## src/rtl/disp_scan4_if.sv

```systemverilog
// rtl/disp_scan4_if.sv - digit inputs and 7-segment display outputs of disp_scan4
//
// Purpose: bundles the four 5-bit digit codes and the multiplexed display drive.
// Signals:
//   ones/tens/hund/thou [4:0] : [3:0] hex code, [4] decimal point
//   seg [6:0]                 : segments a..g, active-high
//   dp                        : decimal point, active-high
//   dig [3:0]                 : one-hot digit enable, dig[0]=ones
//   frame                     : one-cycle pulse when the snapshot loads
// Modports: master drives digits / observes display, slave is the scanner.
interface disp_scan4_if;
    logic [4:0] ones;
    logic [4:0] tens;
    logic [4:0] hund;
    logic [4:0] thou;
    logic [6:0] seg;
    logic       dp;
    logic [3:0] dig;
    logic       frame;

    modport master (
        output ones, tens, hund, thou,
        input  seg, dp, dig, frame
    );

    modport slave (
        input  ones, tens, hund, thou,
        output seg, dp, dig, frame
    );
endinterface

```

## src/rtl/disp_scan4.sv

```systemverilog
// rtl/disp_scan4.sv - four-digit multiplexed 7-segment scanner with snapshot and blanking
//
// Purpose: scans ones, tens, hund, thou onto a common-cathode display, one digit
// slot of PRESCALE clocks each, with BLANK_CYC clocks of dead time at the start
// of each slot and optional leading-zero blanking. The digit inputs are sampled
// once per frame so a changing count never tears the display.
// Ports:
//   clk : system clock, rising edge
//   rst : asynchronous active-low reset
//   dsp : disp_scan4_if.slave (digit inputs, seg/dp/dig/frame outputs)
module disp_scan4 #(
    parameter int PRESCALE  = 1000,
    parameter int BLANK_CYC = 4,
    parameter int LZB       = 1
) (
    input  logic       clk,
    input  logic       rst,
    disp_scan4_if.slave dsp
);
    localparam int CW = (PRESCALE > 1) ? $clog2(PRESCALE) : 1;
    localparam logic [CW-1:0] CNT_MAX = CW'(PRESCALE - 1);

    logic [CW-1:0]   cnt_q, cnt_nxt;
    logic [1:0]      idx_q, idx_nxt;
    logic [3:0][4:0] snap_q, snap_nxt;
    logic            load;
    logic            lit;
    logic [4:0]      sel;
    logic [3:0]      blank_vec;
    logic [6:0]      seg_nxt;
    logic [3:0]      dig_nxt;
    logic            dp_nxt;

    function automatic logic [6:0] seg_decode(input logic [3:0] code);
        case (code)
            4'h0: seg_decode = 7'h3F;
            4'h1: seg_decode = 7'h06;
            4'h2: seg_decode = 7'h5B;
            4'h3: seg_decode = 7'h4F;
            4'h4: seg_decode = 7'h66;
            4'h5: seg_decode = 7'h6D;
            4'h6: seg_decode = 7'h7D;
            4'h7: seg_decode = 7'h07;
            4'h8: seg_decode = 7'h7F;
            4'h9: seg_decode = 7'h6F;
            4'hA: seg_decode = 7'h77;
            4'hB: seg_decode = 7'h7C;
            4'hC: seg_decode = 7'h39;
            4'hD: seg_decode = 7'h5E;
            4'hE: seg_decode = 7'h79;
            default: seg_decode = 7'h71;
        endcase
    endfunction

    // Dead-time gate; a zero-length dead time is handled separately so the
    // comparison never degenerates into an always-true unsigned compare.
    generate
        if (BLANK_CYC == 0) begin : g_no_dead
            assign lit = 1'b1;
        end else begin : g_dead
            assign lit = (cnt_nxt >= CW'(BLANK_CYC));
        end
    endgenerate

    always_comb begin
        load      = 1'b0;
        cnt_nxt   = cnt_q + CW'(1);
        idx_nxt   = idx_q;
        snap_nxt  = snap_q;
        blank_vec = 4'b0000;
        sel       = 5'd0;
        seg_nxt   = 7'h00;
        dig_nxt   = 4'b0000;
        dp_nxt    = 1'b0;

        if (cnt_q == CNT_MAX) begin
            cnt_nxt = '0;
            idx_nxt = idx_q + 2'd1;
            load    = (idx_q == 2'd3);
        end

        if (load) begin
            snap_nxt = {dsp.thou, dsp.hund, dsp.tens, dsp.ones};
        end

        // A digit is a leading zero when it and every more-significant digit
        // are zero; the ones digit always shows.
        if (LZB != 0) begin
            blank_vec[3] = (snap_nxt[3][3:0] == 4'h0);
            blank_vec[2] = blank_vec[3] && (snap_nxt[2][3:0] == 4'h0);
            blank_vec[1] = blank_vec[2] && (snap_nxt[1][3:0] == 4'h0);
        end

        // Outputs come from next-state values so they line up with cnt/idx.
        sel = snap_nxt[idx_nxt];
        if (lit) begin
            dig_nxt = 4'b0001 << idx_nxt;
            dp_nxt  = sel[4];
            seg_nxt = blank_vec[idx_nxt] ? 7'h00 : seg_decode(sel[3:0]);
        end
    end

    always_ff @(posedge clk or negedge rst) begin
        if (!rst) begin
            cnt_q     <= CNT_MAX;
            idx_q     <= 2'd3;
            snap_q    <= '0;
            dsp.seg   <= 7'h00;
            dsp.dp    <= 1'b0;
            dsp.dig   <= 4'b0000;
            dsp.frame <= 1'b0;
        end else begin
            cnt_q     <= cnt_nxt;
            idx_q     <= idx_nxt;
            snap_q    <= snap_nxt;
            dsp.seg   <= seg_nxt;
            dsp.dp    <= dp_nxt;
            dsp.dig   <= dig_nxt;
            dsp.frame <= load;
        end
    end
endmodule

```

## src/flat_wrapper.sv

```systemverilog
// flat-port wrapper written by rule: the top's interface ports become plain ports
module disp_scan4_flat 
#(
    parameter int PRESCALE  = 1000,
    parameter int BLANK_CYC = 4,
    parameter int LZB       = 1
)
  (clk, rst, dsp_ones, dsp_tens, dsp_hund, dsp_thou, dsp_seg, dsp_dp, dsp_dig, dsp_frame);
  disp_scan4_if dsp_i ();
  input  logic clk;
  input  logic rst;
  input wire logic [$bits(dsp_i.ones)-1:0] dsp_ones;
  input wire logic [$bits(dsp_i.tens)-1:0] dsp_tens;
  input wire logic [$bits(dsp_i.hund)-1:0] dsp_hund;
  input wire logic [$bits(dsp_i.thou)-1:0] dsp_thou;
  output wire logic [$bits(dsp_i.seg)-1:0] dsp_seg;
  output wire logic [$bits(dsp_i.dp)-1:0] dsp_dp;
  output wire logic [$bits(dsp_i.dig)-1:0] dsp_dig;
  output wire logic [$bits(dsp_i.frame)-1:0] dsp_frame;
  assign dsp_i.ones = dsp_ones;
  assign dsp_i.tens = dsp_tens;
  assign dsp_i.hund = dsp_hund;
  assign dsp_i.thou = dsp_thou;
  assign dsp_seg = dsp_i.seg;
  assign dsp_dp = dsp_i.dp;
  assign dsp_dig = dsp_i.dig;
  assign dsp_frame = dsp_i.frame;
  disp_scan4 #(.PRESCALE(PRESCALE), .BLANK_CYC(BLANK_CYC), .LZB(LZB)) u_core (.clk(clk), .rst(rst), .dsp(dsp_i));
endmodule
```

## config.mk

```make
export PLATFORM = asap7
export DESIGN_NAME = disp_scan4_flat
export DESIGN_NICKNAME = d
export VERILOG_FILES = /design/src/rtl/disp_scan4_if.sv /design/src/rtl/disp_scan4.sv /design/src/flat_wrapper.sv
export SDC_FILE = /design/constraint.sdc
export NUM_CORES = 1
export LEC_CHECK = 0
export BUFFER_PORTS_ARGS = -buffer_cell BUFx2_ASAP7_75t_R
export CORE_MARGIN = 1
export CORE_UTILIZATION = 58
export CORNER = BC
export DETAILED_ROUTE_END_ITERATION = 10
export PLACE_DENSITY_LB_ADDON = 0.12
export SETUP_SLACK_MARGIN = 15.0
export SLEW_MARGIN = 20
export SYNTH_ARGS = -nofsm -noshare
export SYNTH_HDL_FRONTEND = slang
export SYNTH_SLANG_ARGS = --single-unit
```

## constraint.sdc

```tcl
# times in ps, capacitances in fF
create_clock -name clk -period 435 [get_ports clk]
set_input_delay 0 -clock clk [delete_from_list [all_inputs] [get_ports clk]]
set_output_delay 0 -clock clk [all_outputs]
set_load 1 [all_outputs]
```

After elaboration in Yosys (flattened, before gate mapping). Memories as Yosys holds them, arrays and structs flattened. Cells that the tools add are included. Widths: inputs -> output; s select.

Add/subtract/negate cells: 2. $lt $le $gt $ge: 2. Equal/unequal tests: 2. Shifts and indexed selects: 1. Mux-type cells: 12. Reductions and logical operators: 5.

Operator list (count): $mux 20 (1); $mux 7 (2); $logic_not 4->1 (3); $add 10x1->10 const B (1); $bmux 5 s2 (1); $eq 10x10->1 const B (1); $ge 10x3->1 const B (1); $mux 10 (1); $mux 5 (1); $mux 4 (1); $shl 1x2->4 const A (1); $lt 2x3->1 const B (1); $mux 1 (3); $add 2x1->2 const B (1); $bmux 1 s2 (1); $eq 2x2->1 const B (1); $logic_and 1x1->1 (2); $mux 2 (1).

Flip-flop bits (word level): 45. Bits in read-only memories: 112. Bits of input ports: 22. Output and inout bits: 13. Word-level logic and storage cells: 35. Memories: 1.

Memories: (name not given) (depth 16, width 7, read ports 1, clocked after memory_dff 0, write ports 0, line disp_scan4.sv:35) `case (code)`.

Depth between registers and ports, before layout. Gate-level depths: netlist of the first run.

Depth in word-level cells: 10. Depth in mapped cells: 12. Gate-level depth less buffers: 9.

Worst setup path after synthesis of the first run. No wires, ideal clock.

Path kind: reg2reg. Start: reg u_core.cnt_q[0]. End: reg, netlist name u_core.dsp.seg[6]. Library setup time: 6.0 ps. Arrival time: 307.1 ps. Required time: 429.0 ps. Slack: 121.9 ps. Stages on the path, launching flop included: 12. Buffers on the path: 2. Clock period less this slack: 313.1 ps. Cells stage by stage: DFFASRHQNx1 > OR3x1 > BUFx6f > OR4x2 > XNOR2x1 > INVx4 > BUFx12f > AND3x4 > AOI221x1 > OR3x1 > AO21x1 > OA211x2.

Elaborated cells between the ends (all ways): 19. Those cells by class: 1 x add/sub; 1 x order compare; 1 x eq/ne; 10 x mux; 5 x reduce/logical; 1 x memory.

RTL lines: start, declared (line disp_scan4.sv:23) `logic [CW-1:0] cnt_q, cnt_nxt;`; start signal, assigned (line disp_scan4.sv:113) `cnt_q <= cnt_nxt;`; $eq 10x10->1 * (line disp_scan4.sv:76) `if (cnt_q == CNT_MAX) begin`; $mux 2 * (line disp_scan4.sv:76); via u_core.idx_nxt[0] (line disp_scan4.sv:24) `logic [1:0] idx_q, idx_nxt;`; $bmux 5 s2 (line disp_scan4.sv:95) `sel = snap_nxt[idx_nxt];`; $mux 5 (not written as such) (line disp_scan4.sv:95); $mem_v2 16x7; $mux 7 * (line disp_scan4.sv:99) `seg_nxt = blank_vec[idx_nxt] ? 7'h00 : seg_decode(sel[3:0]);`; $mux 7 * (line disp_scan4.sv:96) `if (lit) begin`; via u_core.seg_nxt[6] (line disp_scan4.sv:30) `logic [6:0] seg_nxt;`.

The timed path passes the listed nets; every way through them passes the cells marked *. The select of a mux whose other input is x is not followed.

Worst setup path in the final report of the first run.
Start: reg u_core.cnt_q[0]. End: reg, netlist name u_core.dsp.seg[6].

Cells in the longest elaborated chain, start to end: 10. Elaborated cells between the ends (all ways): 19. Those cells by class: 1 x add/sub; 1 x order compare; 1 x eq/ne; 10 x mux; 5 x reduce/logical; 1 x memory.

Ends and longest elaborated chain (line): branches (longest 9 deep; another with $mem_v2 16x7); $mux 7 * (disp_scan4.sv:96); via u_core.seg_nxt[6] (disp_scan4.sv:30).

Mark *: on every way through the listed nets, which the timed path passes. The select of a mux whose other input is x is not followed.

==> results of run 1 <==
[cells in the final DEF, fill, tap and decap left out]
| cell type | count |
|---|---|
| BUFx2 | 99 |
| DFFASRHQNx1 | 45 |
| TIEHIx1 | 45 |
| NAND2x1 | 32 |
| INVx1 | 24 |
| OA21x2 | 18 |
| AND2x2 | 17 |
| OR2x2 | 13 |
| AO21x1 | 11 |
| OR3x1 | 9 |
| NAND3x1 | 9 |
| OR4x1 | 8 |
| AND3x1 | 8 |
| OA211x2 | 8 |
| XOR2x2 | 4 |
| NOR2x1 | 4 |
| OAI21x1 | 3 |
| OR5x1 | 3 |
| AO221x1 | 3 |
| AOI21x1 | 3 |
| AO222x2 | 2 |
| AOI221x1 | 2 |
| BUFx12 | 2 |
| BUFx3 | 2 |
| OR4x2 | 1 |
| XNOR2x1 | 1 |
| INVx4 | 1 |
| AND3x4 | 1 |
| MAJx2 | 1 |
| AND4x1 | 1 |
[metal layers]
| metal | share of wire [%] | GRT usage (%) | vias up |
|---|---|---|---|
| M1 | - | - | 1048 |
| M2 | 34 | 17.4 | 1456 |
| M3 | 53 | 18.0 | 149 |
| M4 | 9.0 | 2.44 | 25 |
| M5 | 3.7 | 2.93 | 0 |
| M6 | 0 | 0 | 0 |
| M7 | 0 | 0 | - |
[state kept, by name, summed over array words and instances (netlist names)]
name and count:
u_core.dsp.frame 1, u_core.idx_q 2, u_core.dsp.seg 7, u_core.dsp.dig 4
u_core.cnt_q 10, u_core.dsp.dp 1, u_core.snap_q 20
[synthesized netlist by cell type]
master	instances
AND2x2	17
AND3x1	8
AND3x4	1
AND4x1	1
AO21x1	11
AO221x1	3
AO222x2	2
AOI21x1	3
AOI221x1	2
BUFx12f	1
BUFx2	7
BUFx3	2
BUFx6f	1
DFFASRHQNx1	45
INVx1	24
INVx4	1
MAJx2	1
NAND2x1	32
NAND3x1	9
NOR2x1	4
OA211x2	8
OA21x2	18
OAI21x1	3
OR2x2	13
OR3x1	9
OR4x1	8
OR4x2	1
OR5x1	3
TIEHIx1	1
XNOR2x1	1
XOR2x2	4
[how the worst max path moves through the flow]
| stage | to | slack [ps] |
|---|---|---|
| after floorplan | u_core.dsp.seg[6] | 122 |
| after global placement | u_core.dsp.seg[6] | 93 |
| after detailed placement | u_core.dsp.seg[6] | 88 |
| after CTS | u_core.dsp.seg[6] | 82 |
| after global routing | u_core.dsp.seg[6] | 66 |
| final | u_core.dsp.seg[6] | 76 |
[cell families after synthesis]
logic type               share of synthesized area (%)
AND/OR/NAND/NOR                                   28.4
AO/OA/AOI/OAI                                     15.5
flip-flops                                        47.1
buffers and inverters                             6.16
XOR/XNOR                                          2.26
adder cells (fa/ha/maj)                          0.362
other                                            0.121
[layout make-up]
type / instances / share of cell area, %
repair buffers: 95 / 14.9
inverters: 25 / 2.44
clock buffers: 8 / 1.94
flip-flops and latches: 45 / 36.7
multi-input cells: 162 / 36.3
tie cells: 45 / 4.23
well taps: 56 / 3.51
[power by group]
group / leakage [nW] / internal (mW) / switching (mW) / total [mW]
Sequential: 4.79 / 0.0944 / 0 / 0.0944
Combinational: 20.6 / 0.00965 / 0.0101 / 0.0198
Clock: 0.718 / 0.0496 / 0.0482 / 0.0978
[per-stage QoR]
| stage | hold slack [ps] | power [mW] | cell area, µm² | std cells | worst slack, ps |
|---|---|---|---|---|---|
| 2_1_floorplan | -25.8 | 0.101 | 38.1 | 288 | 122 |
| 3_3_place_gp | 17.1 | 0.109 | 41.3 | 369 | 93.0 |
| 3_5_place_dp | 17.5 | 0.109 | 41.3 | 369 | 87.8 |
| 4_1_cts | 6.59 | 0.213 | 46.5 | 436 | 81.6 |
| 5_1_grt | 6.20 | 0.217 | 46.5 | 436 | 65.9 |
| 6_report | 7.32 | 0.212 | 46.5 | 436 | 75.5 |
[critical path: stages (launching register included)]
cell	delay (ps)
DFFASRHQNx1	57
OR3x1	42
OR5x1	78
OR2x2	36
NAND3x1	14
AOI221x1	42
OR3x1	36
AO21x1	15
OA211x2	25
==> flow_metrics.py, run 1 <==
metrics = {
    "min_path": {
        "min_path_cells": 5,
        "timing.hold.worst.start": "dsp_ones[0]",
        "timing.hold.worst_endpoint": "u_core.snap_q[0]",
        "hp-class": "input port to flop",
    },
    "synthesis": {
        "synth.cell_area_um2": 36.2,
        "postSynthCellCount": 244,
        "netlist-cell-type-count": 31,
        "yosysWarningCount": 1,
        "synth_top_cell_by_area": "DFFASRHQNx1",
        "top_area_cells_in_the_synthesized_netlist": "DFFASRHQNx1 (47%), NAND2x1 (7.7%), OA21x2 (5.1%)",
        "avgSynthCellArea_um2": 0.148,
        "synth-seq-area-share_pct": 47.1,
        "netlist.area_leader.share_pct": 47.1,
        "ys_seq_elements": 45,
    },
    "route": {
        "routed_wire_length_per_instance_um": 1.50,
        "antenna_left": 0,
        "drtIter0Drc": 77,
        "dr.pass1.iters": 4,
        "m3_wirelength_um": 343,
        "detail_route.drc_violations": 0,
        "m2Wirelength_um": 225,
        "routed_wl_um": 653,
        "avgViaCountPerCell": 6.14,
        "dr_wl_m4_um": 59,
        "detailroute.via_count": 2678,
    },
    "die": {
        "die_area_um2": 98.0,
        "design.core.area_um2": 59.2,
        "fp.dieH_um": 9.90,
        "start_util_pct": 61.2,
        "rows": 28,
        "io_pins": 35,
        "die_width_um": 9.90,
    },
    "global_routing": {
        "grt_overflow": 0,
        "grt_first_pass_wirelength_um": 1080,
        "gr-usage-all-layers_pct": 8.36,
        "number_of_global_route_vias_before_repair": 2495,
        "grt_max_degree": 44,
    },
    "sta": {
        "timing.final.max_slew_violations": 0,
        "min_period_ps": 359,
        "skew_final_ps": 5.20,
        "setup_viol": 0,
        "timing.final.crit_share_pct": 82.6,
        "rsz0062_at_grt": "no",
        "timing.max_slew.rel_slack_pct": 52.0,
        "tightest_slew_ps": 154,
        "timing.fmax_ghz": 2.78,
        "finalHoldViolations": 0,
        "fin_setup_tns_ps": 0,
    },
    "finish": {
        "final_core_util_pct": 78.6,
        "multi_input_area_um2": 16.9,
        "filler_cell_count": 267,
        "finalNetCount": 401,
        "drive_gt1_share_pct": 44.5,
        "insertedDiodeCount": 0,
        "layout-area-overhead-vs-synth_pct": 28.5,
        "seq_area_um2": 17.1,
    },
    "run": {
        "number_of_violations_of_the_max_capacitance_limit": 0,
    },
    "clock_tree": {
        "post_cts.repair.setup_buffers": 0,
        "cts.clk_slew.worst_paths_ps": 31,
        "htreeDepth": 2,
        "cts_hold_repair.buffers": 59,
        "cts_resized": 0,
        "clock_path_buffers": 2,
        "cts.sink_count": 45,
        "clk-insertion-delay-late_ps": 41,
        "clockRootBuffer": "BUFx2",
        "cts_inserted_buffers": 5,
        "tritoncts_clock_tree": "done",
    },
    "worst_setup_path": {
        "worst-endpoint-arrival_ps": 396,
        "r2r_cells": 8,
        "worst_r2r_startpoint": "u_core.cnt_q[0]",
        "start_kind": "flop",
        "critical_path.max_fanout": 18,
        "r2r-end": "u_core.dsp.seg[6]",
        "crit_start": "u_core.cnt_q[0]",
        "cp-end-kind": "flop",
        "cp.required_ps": 471,
        "worst-r2r-setup-slack_ps": 76,
        "timing_worst_setup_path_type": "flop to flop",
    },
    "place": {
        "gp_congestion": 0.566,
        "io_buffer_count": 34,
        "dp_hpwl_um": 441,
    },
    "power_and_ir_drop": {
        "total_power_per_unit_cell_area_nw_per_um2": 4560,
        "ir_drop_mv": 1.99,
        "p_leak_nw": 26.1,
    },
    "status": {
        "status": "complete, no violations",
    },
}
Note: power is estimated with default switching activity, not from simulation.
==> run 2: changes to the inputs <==
--- a/config.mk
+++ b/config.mk
@@ -5,9 +5,10 @@
 export SDC_FILE = /design/constraint.sdc
 export NUM_CORES = 1
 export LEC_CHECK = 0
+export ABC_AREA = 1
 export BUFFER_PORTS_ARGS = -buffer_cell BUFx2_ASAP7_75t_R
 export CORE_MARGIN = 1
-export CORE_UTILIZATION = 58
+export CORE_UTILIZATION = 54
 export CORNER = BC
 export DETAILED_ROUTE_END_ITERATION = 10
 export PLACE_DENSITY_LB_ADDON = 0.12
==> constraint.sdc (replaced) <==
# times in ps, capacitances in fF
create_clock -name clk -period 305 [get_ports clk]
set_input_delay 0 -clock clk [delete_from_list [all_inputs] [get_ports clk]]
set_output_delay 0 -clock clk [all_outputs]
set_load 1 [all_outputs]
==> run 2 against run 1 <==
Setup slack worse by 53 ps. Clock skew is 0.071 ps lower. Register-to-register slack got worse by 53 ps. Wire length grew 30%. Clock power increased by 15%. Combinational power grew 85%. Synthesized area is 25% higher. Critical path depth increased by 6. Critical path type unchanged. Maximum frequency increased by 27%.
==> flow_metrics.py, run 2 <==
metrics = {
    "status": {
        "status": "complete, no violations",
    },
    "place": {
        "dp_hpwl_um": 612,
        "dpl_worst_slack_ps": 12.1,
        "io_buffer_count": 34,
        "gp_congestion": 0.535,
    },
    "clock_tree": {
        "cts_inserted_buffers": 5,
        "htreeDepth": 2,
        "tritoncts_clock_tree": "done",
        "clock_path_buffers": 2,
        "cts.clk_slew.worst_paths_ps": 35,
        "cts.sink_count": 45,
        "clockRootBuffer": "BUFx2",
        "clk-insertion-delay-late_ps": 43,
    },
    "die": {
        "die_width_um": 11.1,
        "rows": 33,
        "io_pins": 35,
        "design.core.area_um2": 80.8,
        "fp.dieH_um": 11.1,
        "start_util_pct": 55.9,
        "die_area_um2": 124,
    },
    "route": {
        "m3_wirelength_um": 440,
        "dr_wl_m4_um": 78,
        "routed_wire_length_per_instance_um": 1.49,
        "avgViaCountPerCell": 5.88,
        "antenna_left": 0,
        "dr.pass1.iters": 3,
        "routed_wl_um": 852,
        "m2Wirelength_um": 316,
        "detailroute.via_count": 3363,
        "detail_route.drc_violations": 0,
        "drtIter0Drc": 40,
    },
    "power_and_ir_drop": {
        "power_frac_clock_pct": 37.6,
        "ir_drop_mv": 2.32,
        "combPwrFrac_pct": 12.3,
        "p_leak_nw": 34.9,
        "fin_total_pwr_mw": 0.298,
        "total_power_per_unit_cell_area_nw_per_um2": 5080,
        "p_seq_share_pct": 50.1,
        "switching_part_of_the_total_pct": 34.2,
        "internal_power_mw": 0.196,
        "switching_power_mw": 0.102,
    },
    "sta": {
        "timing.final.crit_share_pct": 92.5,
        "skew_final_ps": 5.13,
        "timing.final.max_slew_violations": 0,
        "fin_setup_tns_ps": 0,
        "setup_viol": 0,
        "tightest_slew_ps": 79.8,
        "min_period_ps": 282,
        "final.setup.worst_slack_ps": 22.8,
        "finalHoldViolations": 0,
        "timing.fmax_ghz": 3.54,
        "rsz0062_at_grt": "yes",
        "timing.max_slew.rel_slack_pct": 75.0,
    },
    "synthesis": {
        "postSynthCellCount": 344,
        "synth.cell_area_um2": 45.2,
        "top_area_cells_in_the_synthesized_netlist": "DFFASRHQNx1 (38%), AOI21x1 (11%), NOR2x1 (8.9%)",
        "netlist-cell-type-count": 26,
        "synthArstFlopShare_pct": 100,
        "avgSynthCellArea_um2": 0.131,
        "synth_top_cell_by_area": "DFFASRHQNx1",
        "post-synth-top-count-cell": "INVx1",
        "ys_seq_elements": 45,
        "ys_top_cells_by_count": "INVx1 (60), NOR2x1 (46), DFFASRHQNx1 (45)",
        "yosysWarningCount": 1,
        "synth-seq-area-share_pct": 37.8,
        "netlist.area_leader.share_pct": 37.8,
        "leading_register_cell_type_out_of_synthesis": "DFFASRHQNx1",
    },
    "finish": {
        "mostFrequentLayoutCell": "BUFx2",
        "insertedDiodeCount": 0,
        "final_core_util_pct": 72.5,
        "filler_cell_count": 441,
        "largest_register_ffs": 20,
        "drive_gt1_share_pct": 32.0,
        "most-common-layout-cells": "BUFx2 (95), INVx1 (60), DFFASRHQNx1 (45), TIEHIx1 (45)",
        "layout-area-overhead-vs-synth_pct": 29.7,
        "finalNetCount": 527,
        "register_bank_with_the_most_flops": "u_core.snap_q",
        "largest_registers": "u_core.snap_q: 20 flops, u_core.cnt_q: 10 flops, u_core.dsp.seg: 7 flops",
    },
    "run": {
        "number_of_violations_of_the_max_capacitance_limit": 0,
    },
    "global_routing": {
        "grt_first_pass_wirelength_um": 1450,
        "grt_overflow": 0,
        "grt_max_degree": 23,
        "number_of_global_route_vias_before_repair": 3207,
        "gr-usage-all-layers_pct": 8.85,
    },
    "worst_setup_path": {
        "critical_path.max_fanout": 6,
        "timing_worst_setup_path_type": "flop to flop",
        "start_kind": "flop",
        "worst-endpoint-arrival_ps": 310,
        "cp-end-kind": "flop",
        "cp.required_ps": 333,
    },
    "min_path": {
        "hp-class": "input port to asynchronous set/reset pin",
    },
}
==> run 2: cell count changes in the layout (fill, tap and decap cells not counted), sizes merged, moves of 6 or more <==
cell   change
NOR2      +49
OA21      -13
NAND3      +6
OA211      -8
BUF       +23
OR4        -8
OAI21     +27
INV       +43
OR3        -9
OR2       -12
AND2      -14
AOI21     +41
==> run 2: routing by layer <==
layer | GRT usage, % | vias up | share of wire (%)
M7 | 0 | - | 0
M6 | 0 | 0 | 0
M5 | 1.56 | 0 | 2.0
M4 | 2.25 | 15 | 9.2
M3 | 18.7 | 149 | 52
M2 | 20.3 | 1836 | 37
M1 | - | 1363 | -
==> run 2: power groups by stage <==
stage	clock network [mW]	registers, mW	logic, mW
3_3_place_gp	0	0.154	0.0235
2_1_floorplan	0	0.154	0.0102
4_1_cts	0.115	0.149	0.0364
5_1_grt	0.121	0.149	0.0389
6_report	0.112	0.149	0.0367
3_5_place_dp	0	0.154	0.0237
==> run 2: kinds of logic (layout without fill, tap and decap cells) <==
family,count (synthesis),in the layout,synth area share (%)
xor gates and xnor gates,4,4,1.42
buffers and inverters,76,194,8.72
and+or+nand+nor,124,124,28.8
DFF,45,45,37.8
AOI/OAI and AO/OA,94,94,23.2
other,1,45,0.0969
==> run 2: what timing repair did <==
item / in CTS / in global routing
endpoints found under the hold margin: 49 / 0
hold buffers: 56 / 0
resized for setup: 3 / 8
endpoints found under the setup margin: 7 / 7
setup buffers: 6 / 13
pin swaps: 3 / 8
==> run 2: path summary, 6_finish.rpt <==
check | start | end | depth (start not counted) | slack, ps
max | u_core.cnt_q[0] | u_core.dsp.seg[3] | 14 | 23
min | rst | u_core.dsp.dig[1] | 5 | 2
max reg2reg | u_core.cnt_q[0] | u_core.dsp.seg[3] | 14 | 23
min reg2reg | u_core.cnt_q[0] | u_core.cnt_q[0] | 1 | 52
max in group asynchronous | rst | u_core.cnt_q[9] | 5 | 247
min in group clk | dsp_tens[2] | u_core.snap_q[7] | 5 | 3
==> run 2: layout make-up <==
type	count	area, µm²	share of cell area, %
multi-input combinational	222	24.3	41.5
sequential	45	17.1	29.1
timing repair buffer	121	9.71	16.6
inverter	65	2.97	5.08
tie	45	1.97	3.36
tap	66	1.92	3.29
clock buffer	5	0.365	0.622
clock inverter	3	0.292	0.498
==> run 2: worst max-delay path, stage by stage, from the launching register on <==
cell and delay (ps):
DFFASRHQNx1 53, NOR2x2 16, NAND2x2 18, NOR2x2 20, BUFx3 18, AOI21x1 12, NOR2x2 12, BUFx3 22
AOI21x1 13, OAI21x1 11, NAND2x2 20, OAI21x1 13, NOR2x1 16, NOR2x1 11, AOI21x1 9
==> run 2: per-stage QoR <==
| step | area (µm²) | std cells | hold slack, ps |
|---|---|---|---|
| 5_1_grt | 58.6 | 572 | 1.65 |
| 4_1_cts | 57.1 | 559 | 1.53 |
| 3_3_place_gp | 51.7 | 489 | 16.8 |
| 3_5_place_dp | 51.7 | 489 | 16.3 |
| 6_report | 58.6 | 572 | 1.68 |
| 2_1_floorplan | 47.1 | 388 | -25.8 |
==> run 3: changes to the inputs <==
--- a/config.mk
+++ b/config.mk
@@ -11,6 +11,7 @@
 export CORE_UTILIZATION = 54
 export CORNER = BC
 export DETAILED_ROUTE_END_ITERATION = 10
+export GPL_TIMING_DRIVEN = 0
 export PLACE_DENSITY_LB_ADDON = 0.12
 export SETUP_SLACK_MARGIN = 15.0
 export SLEW_MARGIN = 20
==> run 3 against run 2 <==
Clock skew is 0.68 ps lower. Count of clock-buffer cells in the layout unchanged. Non-clock buffer count is 15 higher. Via count grew 1.5%. Hold slack gained 0.16 ps. Register-to-register slack hardly changed. Maximum frequency hardly changed. Cell area rose by 1.9%. Clock power hardly changed. Cell count grew 2.6%. Global-route usage grew 0.067 points. Sequential cell count unchanged. Critical endpoint unchanged. Largest power group unchanged.
==> flow_metrics.py, run 3 (same netlist as run 2, synthesis figures left out) <==
metrics = {
    "power_and_ir_drop": {
        "p_leak_nw": 36.6,
        "ir_drop_mv": 1.69,
        "total_power_per_unit_cell_area_nw_per_um2": 4940,
        "fin_total_pwr_mw": 0.295,
    },
    "route": {
        "routed_wire_length_per_instance_um": 1.49,
        "routed_wl_um": 875,
        "dr.pass1.iters": 2,
        "antenna_left": 0,
        "drtIter0Drc": 83,
        "detailroute.via_count": 3412,
        "detail_route.drc_violations": 0,
        "avgViaCountPerCell": 5.81,
    },
    "worst_setup_path": {
        "cp-end-kind": "flop",
        "worst_r2r_startpoint": "u_core.cnt_q[6]",
        "worst-r2r-setup-slack_ps": 23,
        "crit_start": "u_core.cnt_q[6]",
        "start_kind": "flop",
        "timing_worst_setup_path_type": "flop to flop",
        "worst-endpoint-arrival_ps": 311,
        "critical_path.max_fanout": 10,
        "cp.required_ps": 334,
    },
    "finish": {
        "final_core_util_pct": 73.9,
        "filler_cell_count": 437,
        "insertedDiodeCount": 0,
        "finalNetCount": 542,
        "mostFrequentLayoutCell": "BUFx2",
        "register_bank_with_the_most_flops": "u_core.snap_q",
        "layout-area-overhead-vs-synth_pct": 32.3,
        "largest_register_ffs": 20,
        "most-common-layout-cells": "BUFx2 (99), INVx1 (60), DFFASRHQNx1 (45), TIEHIx1 (45)",
        "largest_registers": "u_core.snap_q: 20 flops, u_core.cnt_q: 10 flops, u_core.dsp.seg: 7 flops",
        "seq_area_um2": 17.1,
        "multi_input_area_um2": 24.3,
        "drive_gt1_share_pct": 34.0,
    },
    "die": {
        "io_pins": 35,
        "die_width_um": 11.1,
        "design.core.area_um2": 80.8,
        "rows": 33,
        "fp.dieH_um": 11.1,
        "start_util_pct": 55.9,
        "die_area_um2": 124,
    },
    "sta": {
        "fin_setup_tns_ps": 0,
        "min_period_ps": 282,
        "timing.final.crit_share_pct": 92.5,
        "setup_viol": 0,
        "finalHoldViolations": 0,
        "skew_final_ps": 4.45,
        "timing.final.max_slew_violations": 0,
        "rsz0062_at_grt": "no",
        "tightest_slew_ps": 125,
        "timing.fmax_ghz": 3.55,
        "timing.max_slew.rel_slack_pct": 61.0,
    },
    "clock_tree": {
        "tritoncts_clock_tree": "done",
        "htreeDepth": 2,
        "clk-insertion-delay-late_ps": 43,
        "clockRootBuffer": "BUFx2",
        "cts.sink_count": 45,
        "cts_inserted_buffers": 5,
        "clock_path_buffers": 2,
        "cts.clk_slew.worst_paths_ps": 33,
    },
    "place": {
        "gp_congestion": 0.539,
        "dp_hpwl_um": 609,
        "io_buffer_count": 34,
    },
    "global_routing": {
        "grt_max_degree": 32,
        "number_of_global_route_vias_before_repair": 3179,
        "grt_overflow": 0,
        "gr-usage-all-layers_pct": 8.91,
        "grt_first_pass_wirelength_um": 1430,
    },
    "min_path": {
        "timing.hold.worst.start": "dsp_tens[2]",
        "hp-class": "input port to flop",
    },
    "status": {
        "status": "complete, no violations",
    },
    "run": {
        "number_of_violations_of_the_max_capacitance_limit": 0,
    },
}
## run 3: cell types whose count changed in the layout (fill, tap and decap cells not counted), sizes merged
| cell | change |
|---|---|
| BUF | +15 |
## run 3: area by class of cell
cell class | instances | share of cell area [%]
Multi-Input combinational cell | 222 | 40.7
Sequential cell | 45 | 28.6
Timing Repair Buffer | 125 | 16.5
Inverter | 65 | 4.98
Tie cell | 45 | 3.30
Tap cell | 66 | 3.22
Buffer | 11 | 1.71
Clock buffer | 5 | 0.610
Clock inverter | 3 | 0.439
## run 3: routing by layer
layer,wire (µm),up-vias,track usage (%)
M2,320,1833,19.9
M1,-,1393,-
M4,86,20,2.12
M6,0,0,0
M7,0,-,0
M5,18,0,1.63
M3,449,166,19.4
## run 3: report_power, final
group          internal (mW)  leakage, nW  switching [mW]
clock network         0.0299        0.413          0.0803
logic                 0.0159         31.2          0.0196
registers              0.148         5.03        0.000590
## run 3: timing repair
action,CTS,global route
endpoints found under the setup margin,7,7
gates resized for setup,2,3
setup buffers,14,21
endpoints found under the hold margin,56,0
hold buffers,56,0
gates cloned,0,0
pin swaps,2,7
## run 3: critical path, stage by stage (launching register included)
cell,delay [ps]
DFFASRHQNx1,54
NOR2x2,18
NAND2x2,16
INVx2,16
NAND3x1,22
NAND2x1,10
BUFx3,25
AOI21x1,16
OAI21x1,11
NAND2x2,22
OAI21x1,14
NOR2x1,15
NOR2x1,11
AOI21x1,9
## run 3: worst paths after layout
path / end / depth (start not counted)
max: u_core.dsp.seg[3] / 13
min: u_core.snap_q[7] / 5
max reg2reg: u_core.dsp.seg[3] / 13
min reg2reg: u_core.cnt_q[0] / 1
max in group asynchronous: u_core.snap_q[5] / 5
min in group asynchronous: u_core.snap_q[9] / 4
## run 3: stage by stage
stage | cell area (µm²) | worst slack, ps | hold WS [ps] | instances
after floorplan | 47.1 | 27.4 | -25.8 | 388
after global placement | 51.5 | 3.11 | 16.9 | 488
after detailed placement | 51.5 | 2.27 | 17.0 | 488
after CTS | 57.6 | 15.8 | 0.818 | 566
after global routing | 59.7 | 13.0 | 1.10 | 587
final | 59.7 | 23.0 | 1.84 | 587
